$ cat src/rtl/ice40_serdes_gearbox_rx_pkg.sv
// ice40_serdes_gearbox_rx_pkg
//   Shared definitions for the receive gearbox: default beat/word widths and a
//   width helper that never returns zero, so single-value counters still get
//   one bit.
// Ports: none (package).
package ice40_serdes_gearbox_rx_pkg;

    localparam int DW_DEFAULT = 4;
    localparam int OW_DEFAULT = 10;

    // Bits needed to hold values 0..v-1, at least one.
    function automatic int width_of(input int v);
        return (v <= 2) ? 1 : $clog2(v);
    endfunction

endpackage

$ cat src/rtl/ice40_serdes_gearbox_rx.sv
// ice40_serdes_gearbox_rx
//   Receive-side gearbox: packs DW-bit beats from the capture flops into OW-bit
//   words, oldest line bit in bit 0. A bitslip pulse arms a pending slip that
//   drops bit 0 of the next accepted beat, shifting word alignment by one bit.
// Ports:
//   clk_i        core clock, rising edge
//   rst_i        asynchronous active-high reset
//   in_data_i    input beat, bit 0 earliest on the line
//   in_valid_i   beat present this cycle
//   bitslip_i    single-cycle request to drop one line bit
//   out_data_o   last completed word (held between strobes)
//   out_valid_o  one-cycle strobe for a new word
//   slip_pos_o   slips applied, modulo OW
//   slip_busy_o  slip accepted but not yet applied
module ice40_serdes_gearbox_rx
    import ice40_serdes_gearbox_rx_pkg::*;
#(
    parameter int DW = DW_DEFAULT,
    parameter int OW = OW_DEFAULT
) (
    input  logic                    clk_i,
    input  logic                    rst_i,
    input  logic [DW-1:0]           in_data_i,
    input  logic                    in_valid_i,
    input  logic                    bitslip_i,
    output logic [OW-1:0]           out_data_o,
    output logic                    out_valid_o,
    output logic [width_of(OW)-1:0] slip_pos_o,
    output logic                    slip_busy_o
);

    // Buffer holds at most OW-1 leftover bits plus one full beat.
    localparam int BW = OW + DW - 1;
    localparam int CW = width_of(OW + DW);
    localparam int SW = width_of(OW);

    logic [BW-1:0] buf_q, buf_d;
    logic [CW-1:0] cnt_q, cnt_d;
    logic [OW-1:0] out_data_q, out_data_d;
    logic          out_valid_q, out_valid_d;
    logic [SW-1:0] slip_pos_q, slip_pos_d;
    logic          slip_busy_q, slip_busy_d;

    logic [BW-1:0] beat_bits;
    logic [CW-1:0] beat_n;
    logic [BW-1:0] merged;
    logic [CW-1:0] total;

    always_comb begin
        buf_d       = buf_q;
        cnt_d       = cnt_q;
        out_data_d  = out_data_q;
        out_valid_d = 1'b0;
        slip_pos_d  = slip_pos_q;
        slip_busy_d = slip_busy_q;
        beat_bits   = '0;
        beat_n      = '0;
        merged      = '0;
        total       = '0;

        if (in_valid_i) begin
            if (slip_busy_q) begin
                // The earliest bit of this beat is the one that gets dropped.
                beat_bits   = BW'(in_data_i >> 1);
                beat_n      = CW'(DW - 1);
                slip_busy_d = 1'b0;
                slip_pos_d  = (slip_pos_q == SW'(OW - 1)) ? '0 : slip_pos_q + 1'b1;
            end else begin
                beat_bits = BW'(in_data_i);
                beat_n    = CW'(DW);
            end

            // Bits above cnt_q are always zero, so OR-ing the new beat in is safe.
            merged = buf_q | (beat_bits << cnt_q);
            total  = cnt_q + beat_n;

            if (total >= CW'(OW)) begin
                out_data_d  = merged[OW-1:0];
                out_valid_d = 1'b1;
                buf_d       = merged >> OW;
                cnt_d       = total - CW'(OW);
            end else begin
                buf_d = merged;
                cnt_d = total;
            end
        end

        // A request arriving while one is pending is dropped; one arriving with a
        // beat only arms the slip for the following beat.
        if (bitslip_i && !slip_busy_q) begin
            slip_busy_d = 1'b1;
        end
    end

    always_ff @(posedge clk_i or posedge rst_i) begin
        if (rst_i) begin
            buf_q       <= '0;
            cnt_q       <= '0;
            out_data_q  <= '0;
            out_valid_q <= 1'b0;
            slip_pos_q  <= '0;
            slip_busy_q <= 1'b0;
        end else begin
            buf_q       <= buf_d;
            cnt_q       <= cnt_d;
            out_data_q  <= out_data_d;
            out_valid_q <= out_valid_d;
            slip_pos_q  <= slip_pos_d;
            slip_busy_q <= slip_busy_d;
        end
    end

    assign out_data_o  = out_data_q;
    assign out_valid_o = out_valid_q;
    assign slip_pos_o  = slip_pos_q;
    assign slip_busy_o = slip_busy_q;

endmodule
$ cat config.mk
export PLATFORM = ihp-sg13g2
export DESIGN_NAME = ice40_serdes_gearbox_rx
export DESIGN_NICKNAME = d
export VERILOG_FILES = /design/src/rtl/ice40_serdes_gearbox_rx_pkg.sv /design/src/rtl/ice40_serdes_gearbox_rx.sv
export SDC_FILE = /design/constraint.sdc
export NUM_CORES = 1
export LEC_CHECK = 0
export BUFFER_PORTS_ARGS = -buffer_cell sg13g2_buf_4
export CORE_MARGIN = 24
export CORE_UTILIZATION = 51
export DETAILED_ROUTE_END_ITERATION = 8
export PLACE_DENSITY_LB_ADDON = 0.2
export SLEW_MARGIN = 30
export SYNTH_ARGS = -nofsm -noshare
export SYNTH_HDL_FRONTEND = slang
export SYNTH_SLANG_ARGS = --single-unit
$ cat constraint.sdc
create_clock -name clk_i -period 1.09 [get_ports clk_i]
set_input_delay 0.0545 -clock clk_i [delete_from_list [all_inputs] [get_ports clk_i]]
set_output_delay 0.0545 -clock clk_i [all_outputs]
set_load 0.05 [all_outputs]
==> results of run 1 <==
[routing by layer]
layer	vias to the layer above	GRT usage, %	wire [um]
Metal2	686	13.5	3070
Metal4	0	0	233
Metal1	783	-	-
Metal3	41	8.59	2650
Metal5	-	0	0
[cell usage after synthesis (all sizes together)]
master	instances	area (um2)
and2	6	54.4
a22oi	9	97.6
nor2b	9	85.3
and3	1	12.7
a221oi	3	43.5
inv	11	61.7
a21oi	13	118
mux2	12	220
nand4	1	10.9
nor3	4	36.3
nand2	21	152
a21o	3	38.1
nand2b	6	59.9
dfrbpq	33	1620
nor2	18	131
nand3	2	18.1
buf	10	125
o21ai	21	191
xnor2	3	43.5
[worst min path at each step]
stage	startpoint	endpoint	cells past startpoint
2_1_floorplan	bitslip_i	slip_busy_o$_DFFE_PP0P_	1
3_3_place_gp	in_valid_i	cnt_q[2]$_DFFE_PP0P_	3
3_5_place_dp	in_valid_i	cnt_q[2]$_DFFE_PP0P_	3
4_1_cts	in_valid_i	cnt_q[2]$_DFFE_PP0P_	3
5_1_grt	in_valid_i	cnt_q[2]$_DFFE_PP0P_	3
6_report	in_valid_i	cnt_q[2]$_DFFE_PP0P_	3
[repair_timing]
item                                    CTS  global route
gates resized for setup                   0            15
setup buffers                             0             5
endpoints found under the setup margin    0            18
hold endpoints to repair                  0             0
[power groups by stage]
stage / combinational [mW] / sequential [mW] / clock [mW]
2_1_floorplan: 1.11 / 2.95 / 0
3_3_place_gp: 2.20 / 2.58 / 0
3_5_place_dp: 2.26 / 2.59 / 0
4_1_cts: 2.27 / 2.58 / 0.643
5_1_grt: 2.56 / 2.63 / 0.709
6_report: 2.37 / 2.58 / 0.631
[cell families (layout without fill, tap and decap cells)]
logic type | Yosys count | after routing | share of synthesized area, %
and+or+nand+nor | 68 | 68 | 18.0
AOI/OAI and AO/OA | 49 | 49 | 15.7
DFF | 33 | 33 | 51.9
buffers and inverters | 21 | 83 | 6.00
muxes | 12 | 12 | 7.05
xor gates and xnor gates | 3 | 3 | 1.40
[cell type report]
cell class / count / area, um2 / area share [%]
clock buffers: 9 / 131 / 3.37
clock inverters: 7 / 38.1 / 0.982
inverters: 11 / 65.3 / 1.68
multi-input cells: 132 / 1330 / 34.2
flip-flops and latches: 33 / 1620 / 41.8
repair buffers: 56 / 697 / 18.0
[state kept, by name, summed over array words and instances, names as in the netlist]
name,flops
slip_pos_o,4
cnt_q,4
out_data_o,10
out_valid_o,1
buf_q,13
slip_busy_o,1
[metrics by stage]
stage / worst slack, ns / instance area [um2]
4_1_cts: 0.00505 / 3780
6_report: 0.0111 / 3880
3_3_place_gp: 0.0607 / 3610
2_1_floorplan: -0.0613 / 3120
3_5_place_dp: 0.0127 / 3610
5_1_grt: -0.0376 / 3880
[critical path, stage by stage, from the launching register on]
cell and delay, ns:
dfrbpq_2 0.23, mux2_1 0.21, mux2_1 0.15, nor2b_2 0.10, a221oi_1 0.19, o21ai_1 0.08
==> metrics, run 1 <==
largest net degree at the start of global routing=9; worst rel slew slack=between 90% and 100%; fin crit period=around 1.1 ns; Via density=roughly 6; clock buffer depth=2; TritonCTS Buffers=9; remaining routing DRC violations=0; drt total wl=between 5000 and 6000 um; cell chosen for the clock root=buf_4; Net Sw Frac=roughly 33%; die area=around 0.016 mm2; Pint=3.74 mW; Post-Syn Area=0.00312 mm2; Crit Reg-Reg Endpoint=out_data_o[9]$_DFFE_PP0P_; Clock transition at path regs=0.04 ns; CP endpoint kind=flop; P_sw=1.84 mW; detailed placement HPWL=4600 um; post-detailed-route wirelength per cell=24.0 um; synth warn=1; Finished Layout Cells=248; number of global-route vias before repair=1465; Rows=20; well tap count=0; WHS=0.0228 ns; CP Class=flop to flop; antenna-violating nets left=0; Sum Neg Setup Slack=0 ns; Gate power share=between 40 and 50%; flops & latches, synth=33; ANT cells=0; Die Wd=126 um; leak pwr=about 150 nW; 1st-pass router iterations=4; DRT iter0 DRCs=103; Filler cells=312; Setup crit start=slip_busy_o$_DFFE_PP0P_; status=complete, no violations; Reg power frac=46.3%; fraction of layout cells with a size suffix above 1=23.8%; Die H=126 um; Worst Path Arrival=1.19 ns; Cell Pwr Density=approximately 1400 mW/mm2; antenna violations before repair=0; via count=1510; Final GP Congestion=0.488; Final Core Density=66.0%; Core Area=just under 0.006 mm2; register area share after synthesis=51.9%; worst r2r src=slip_busy_o$_DFFE_PP0P_; most frequent cells in the layout=35 x buf_4, 30 x dfrbpq_1, 21 x o21ai_1; crit path capture=out_data_o[9]$_DFFE_PP0P_; worst-case clock skew=~0.0063 ns; max-fanout violation count=0; first-pass GRT wire length=between 9000 and 10000 um; Final Power=5.58 mW; Clock Sinks=33; fin crit share=99.0%; worst reg2reg path depth=5; Placed Instances=227; # setup viols final=0; Startpoint Class=flop; most common cell after layout, fill and taps aside=buf_4; Max-cap violations=0; Slew Viols, Final=0; Syn Area/Cell=16.7 um2; IO Pins=24; Slew @ Worst Pin=0.235 ns; Syn-to-layout area delta=24.5%; Worst-Skew Late Latency=around 0.23 ns; RSZ-0062 raised after global routing=true; post-synthesis cell count=186; Worst Hold Class=input port to flop; Max Fanout on Critical Path=6; Initial Util=between 50% and 60%; GRT Overall Usage=5.39%; Hold Fails Final Rpt=0; CTS tree=done; fin nets=roughly 250; syn_nets=194; hold_buf cts=0; Congestion Overflow GR=0; slack of the worst reg-to-reg path=0.01 ns; Max Clock Freq=~930 MHz; CP required=1.20 ns; CTS H-tree lvls=3; IO buf count=23; Cell variety after synth=26; Peak VDD IR=around 0.012 V; clock network power share=a little under an eighth
Power figures use the tool's default switching activity.
==> inputs of run 2 (changes only) <==
- SETUP_SLACK_MARGIN: not set -> 0.05
==> run 2 against run 1 <==
  * The flow now finishes with violations (negative setup slack)
  * Routed wire length grew 3.7%
  * Worst setup slack lost 0.062 ns
  * Worst hold slack gained 0.0082 ns
  * Sequential share of layout area shrank 1.6 points
  * Critical path depth grew 2
  * Final area grew 3.6%
  * Global-route usage grew 0.064 points
  * Clock skew shrank 0.0016 ns
  * Critical endpoint is now buf_q[4]$_DFFE_PP0P_
  * Largest power group unchanged
  * Highest routed layer unchanged
==> metrics, run 2 (same netlist as run 1, synthesis figures left out) <==
status=finished with violations; failing checks=negative setup slack; fin crit period=1.14 ns (+0.0622 ns); post-detailed-route wirelength per cell=24.3 um (+1.3%); 1st-pass router iterations=4 (unchanged); antenna-violating nets left=0 (unchanged); Worst Hold Class=input port to flop; Crit Reg-Reg Endpoint=buf_q[4]$_DFFE_PP0P_; Clock transition at path regs=0.04 ns (about the same); hold_buf cts=0 (unchanged); most frequent cells in the layout=34 x buf_4, 32 x dfrbpq_1, 23 x buf_1; Placed Instances=224 (-1.3%); Metal3 WL post-DR=2700 um (+2.0%); CP Class=flop to flop; worst rel slew slack=89.5% (-1.1 points); Die H=126 um (unchanged); Hold Path Sink=buf_q[12]$_DFFE_PP0P_; worst r2r src=cnt_q[0]$_DFFE_PP0P_; detailed placement HPWL=4410 um (-4.0%); Die Wd=126 um (unchanged); clock buffer depth=2 (unchanged); well tap count=0 (unchanged); Rows=20 (unchanged); largest reg by FF count=buf_q; WL Metal4=284 um (+22%); max-fanout violation count=0 (unchanged); # setup viols final=6 (+6); Startpoint Class=flop; hold path depth=3 (unchanged); Slew @ Worst Pin=0.263 ns (+0.0278 ns); Metal2 Wirelength=3190 um (+3.8%); slack of the worst reg-to-reg path=-0.05 ns (-0.06 ns); Core Area=0.00588 mm2 (unchanged); Finished Layout Cells=254 (+2.4%); leak pwr=147 nW (-1.1%); cell chosen for the clock root=buf_4; Peak VDD IR=0.0115 V (-1.1%); die area=0.0159 mm2 (unchanged); TritonCTS Buffers=9 (unchanged); Worst Path Arrival=1.24 ns (+0.05 ns); remaining routing DRC violations=0 (unchanged); antenna violations before repair=0 (unchanged); CP endpoint kind=flop; Clock Sinks=33 (unchanged); ANT cells=0 (unchanged); Final GP Congestion=0.494 (+1.1%); fraction of layout cells with a size suffix above 1=28.3% (+4.6 points); worst reg2reg path depth=7 (+2); Max-cap violations=0 (unchanged); RSZ-0062 raised after global routing=true; DRT iter0 DRCs=124 (+20%); Congestion Overflow GR=0 (unchanged); drt total wl=6170 um (+3.7%); max reg flops=13 (unchanged); CTS H-tree lvls=3 (unchanged); largest net degree at the start of global routing=9 (unchanged); Max Clock Freq=876 MHz (-5.5%); pre-CTS setup slack=-0.00274 ns (-0.0154 ns); GRT Overall Usage=5.45% (+0.064 points); HP Start=in_valid_i; Max Fanout on Critical Path=4 (-2); Hold Fails Final Rpt=0 (unchanged); Cell Pwr Density=1420 mW/mm2 (-1.5%); Slew Viols, Final=0 (unchanged); IO Pins=24 (unchanged); worst setup margin=-0.0511 ns (-0.0622 ns); CP required=1.19 ns (about the same); first-pass GRT wire length=9600 um (+4.4%); IO buf count=23 (unchanged); Syn-to-layout area delta=29.1%; worst-case clock skew=0.00470 ns (-0.00159 ns); fin crit share=105% (+5.7 points); fin nets=257 (+2.4%); Via density=6.32 (+3.8%); via count=1605 (+6.3%); Initial Util=53.0% (unchanged); CTS tree=done; Worst-Skew Late Latency=0.22 ns (about the same); most common cell after layout, fill and taps aside=buf_4; number of global-route vias before repair=1560 (+6.5%)
run 2: changes by cell type in the layout (fill, tap and decap cells not counted), sizes merged:
cell and delta:
buf +6
run 2: final cells by class:
type / count / area, um2
fillers: 278 / 1860
repair buffers: 62 / 780
multi-input cells: 132 / 1380
flip-flops and latches: 33 / 1620
clock inverters: 7 / 38.1
inverters: 11 / 74.4
clock buffers: 9 / 131
run 2: layer usage:
metal | global-route usage (%) | vias up | part of all wire [%]
Metal1 | - | 797 | -
Metal2 | 14.1 | 751 | 52
Metal3 | 8.36 | 57 | 44
Metal4 | 0 | 0 | 4.6
Metal5 | 0 | - | 0
run 2: power by group:
| group | internal, mW | switching [mW] |
|---|---|---|
| clock | 0.321 | 0.302 |
| combinational | 1.09 | 1.39 |
| sequential | 2.37 | 0.225 |
run 2: how the worst max path moves through the flow:
stage / from / endpoint / slack [ns] / cells after the start
2_1_floorplan: slip_busy_o$_DFFE_PP0P_ / out_data_o[9]$_DFFE_PP0P_ / -0.06 / 6
4_1_cts: slip_busy_o$_DFFE_PP0P_ / out_data_o[4]$_DFFE_PP0P_ / -0.003 / 7
3_5_place_dp: slip_busy_o$_DFFE_PP0P_ / out_data_o[9]$_DFFE_PP0P_ / -0.003 / 5
6_report: cnt_q[0]$_DFFE_PP0P_ / buf_q[4]$_DFFE_PP0P_ / -0.05 / 7
5_1_grt: cnt_q[0]$_DFFE_PP0P_ / buf_q[4]$_DFFE_PP0P_ / -0.12 / 7
3_3_place_gp: slip_busy_o$_DFFE_PP0P_ / out_data_o[9]$_DFFE_PP0P_ / 0.06 / 5
run 2: critical path, stage by stage, from the launching register on:
cell      delay (ns)
dfrbpq_1        0.23
buf_1           0.13
nor2b_2         0.16
a21oi_1         0.10
a22oi_1         0.14
buf_1           0.12
a21oi_2         0.06
nor2_1          0.06
run 2: metrics by stage:
step | power [mW] | hold WS, ns | utilization, % | TNS [ns] | area [um2]
global route | 6.01 | 0.0142 | 68.4 | -1.23 | 4020
CTS | 5.54 | 0.0274 | 66.2 | -0.00364 | 3890
global placement | 4.76 | 0.254 | 61.6 | 0 | 3620
floorplan | 4.09 | 0.186 | - | -0.181 | 3150
detailed placement | 4.83 | 0.258 | 61.6 | -0.00274 | 3620
finish | 5.70 | 0.0310 | 68.4 | -0.0864 | 4020
run 2: timing repair:
item	in CTS	in global routing
pin swaps	7	10
cloned	0	0
setup buffers	8	7
setup endpoints to repair	17	28
gates resized for setup	10	16
==> inputs of run 3 (changes only) <==
- PLACE_DENSITY_LB_ADDON: 0.2 -> 0.1
==> run 3 against run 2 <==
  * Sequential power up 2%
  * The run still ends with negative setup slack unresolved
  * Highest routed layer is now Metal5
  * Critical path depth decreased by 2
  * Sequential share of layout area fell by 1.2 points
  * Largest cell class unchanged
  * Critical path type unchanged
  * Critical endpoint is now out_data_o[9]$_DFFE_PP0P_
==> metrics, run 3 (same netlist as run 1, synthesis figures left out) <==
post-detailed-route wirelength per cell=25.2 um (+3.6%); GRT Overall Usage=5.90% (+0.45 points); Filler cells=262 (-5.8%); most frequent cells in the layout=32 x buf_4, 30 x buf_1, 29 x dfrbpq_1; most common cell after layout, fill and taps aside=buf_4; ANT cells=0 (unchanged); Via density=6.29 (-0.44%); detailed placement HPWL=4530 um (+2.7%); Metal3 WL post-DR=2610 um (-3.5%); CP Class=flop to flop; worst rel slew slack=91.4% (+1.9 points); Finished Layout Cells=261 (+2.8%); CTS H-tree lvls=3 (unchanged); clock buffer depth=2 (unchanged); Congestion Overflow GR=0 (unchanged); die area=0.0159 mm2 (unchanged); drt total wl=6570 um (+6.4%); Max-cap violations=0 (unchanged); Final Power=5.99 mW (+5.1%); Max Clock Freq=909 MHz (+3.7%); leak pwr=144 nW (-2.2%); Sum Neg Setup Slack=-0.0100 ns (+0.0764 ns); CP required=1.19 ns (about the same); Slew Viols, Final=0 (unchanged); delay-heaviest family, CP=multiplexers; TritonCTS Buffers=9 (unchanged); well tap count=0 (unchanged); IO buf count=23 (unchanged); fraction of layout cells with a size suffix above 1=29.5% (+1.2 points); antenna violations before repair=0 (unchanged); Clock transition at path regs=0.04 ns (about the same); Core Area=0.00588 mm2 (unchanged); IO Pins=24 (unchanged); fin nets=264 (+2.7%); number of global-route vias before repair=1591 (+2.0%); WL Metal4=347 um (+22%); RSZ-0062 raised after global routing=true; max reg flops=13 (unchanged); WP buf/inv=0 (-2); register area=0.00162 mm2 (+0.34%); max-fanout violation count=0 (unchanged); Die H=126 um (unchanged); failing checks=negative setup slack; Final GP Congestion=0.473 (-4.2%); Placed Area=0.00364 mm2 (+0.40%); fin crit share=101% (-3.8 points); via count=1642 (+2.3%); remaining routing DRC violations=0 (unchanged); # setup viols final=1 (-5); largest reg by FF count=buf_q; Clock Sinks=33 (unchanged); Syn-to-layout area delta=33.3%; Startpoint Class=flop; area of the multi-input gates=0.00140 mm2 (+1.2%); Placed Instances=230 (+2.7%); worst-case clock skew=0.00992 ns (+0.00522 ns); Hold Fails Final Rpt=0 (unchanged); Worst-Skew Late Latency=0.23 ns (about the same); Worst Hold Class=input port to flop; CP max-delay cell=dfrbpq_2; CP max stage delay=0.24 ns (about the same); Max Fanout on Critical Path=7 (+3); cell chosen for the clock root=buf_4; WHS=0.0269 ns (-0.00404 ns); antenna-violating nets left=0 (unchanged); final instance area=0.00415 mm2 (+3.3%); Rows=20 (unchanged); Initial Util=53.0% (unchanged); largest net degree at the start of global routing=9 (unchanged); 1st-pass router iterations=4 (unchanged); cell breakdown of the critical path=mux2_2 -> mux2_1 -> nor2b_2 -> a221oi_1 -> o21ai_1; Worst Path Arrival=1.20 ns (-0.04 ns); Peak VDD IR=0.0202 V (+75%); Die Wd=126 um (unchanged); CTS tree=done; fin crit period=1.10 ns (-0.0411 ns); CP endpoint kind=flop; Final Core Density=70.6% (+2.3 points); first-pass GRT wire length=10300 um (+7.3%); pre-CTS setup slack=-0.212 ns (-0.209 ns); Slew @ Worst Pin=0.216 ns (-0.0472 ns); status=finished with violations; Cell Pwr Density=1440 mW/mm2 (+1.8%); Metal2 Wirelength=3570 um (+12%); DRT iter0 DRCs=134 (+8.1%); worst setup margin=-0.0100 ns (+0.0411 ns)
[run 3: area by class of cell]
class	instances	share of cell area, %
inverter	11	1.57
clock buffer	9	3.15
sequential	33	39.1
clock inverter	7	0.917
timing repair buffer	69	21.7
multi-input combinational	132	33.6
[run 3: final timing paths]
kind	slack (ns)	from	to	depth (start not counted)
max	-0.01	slip_busy_o$_DFFE_PP0P_	out_data_o[9]$_DFFE_PP0P_	5
min	0.03	in_valid_i	cnt_q[2]$_DFFE_PP0P_	3
max reg2reg	-0.01	slip_busy_o$_DFFE_PP0P_	out_data_o[9]$_DFFE_PP0P_	5
min reg2reg	0.29	out_data_o[8]$_DFFE_PP0P_	out_data_o[8]$_DFFE_PP0P_	2
max in group asynchronous	0.66	rst_i	out_data_o[8]$_DFFE_PP0P_	3
min in group asynchronous	0.15	rst_i	buf_q[2]$_DFFE_PP0P_	2
[run 3: timing repair]
| item | in CTS | in global routing |
|---|---|---|
| setup buffers | 14 | 4 |
| gates resized for setup | 24 | 14 |
| setup endpoints to repair | 20 | 24 |
| hold buffers | 0 | 0 |
| pin swaps | 8 | 12 |
[run 3: layer usage]
layer	GRT usage [%]	share of wire [%]	up-vias
Metal1	-	-	807
Metal5	0	0.61	-
Metal2	15.8	54	762
Metal4	0.0590	5.3	4
Metal3	8.63	40	69
[run 3: worst register-to-register path, stage delays in order, from the launching register on]
cell,delay [ns]
dfrbpq_2,0.24
mux2_2,0.22
mux2_1,0.16
nor2b_2,0.10
a221oi_1,0.18
o21ai_1,0.09
[run 3: power breakdown]
group / internal [mW] / switching (mW)
combinational: 1.27 / 1.45
sequential: 2.38 / 0.247
clock: 0.322 / 0.323
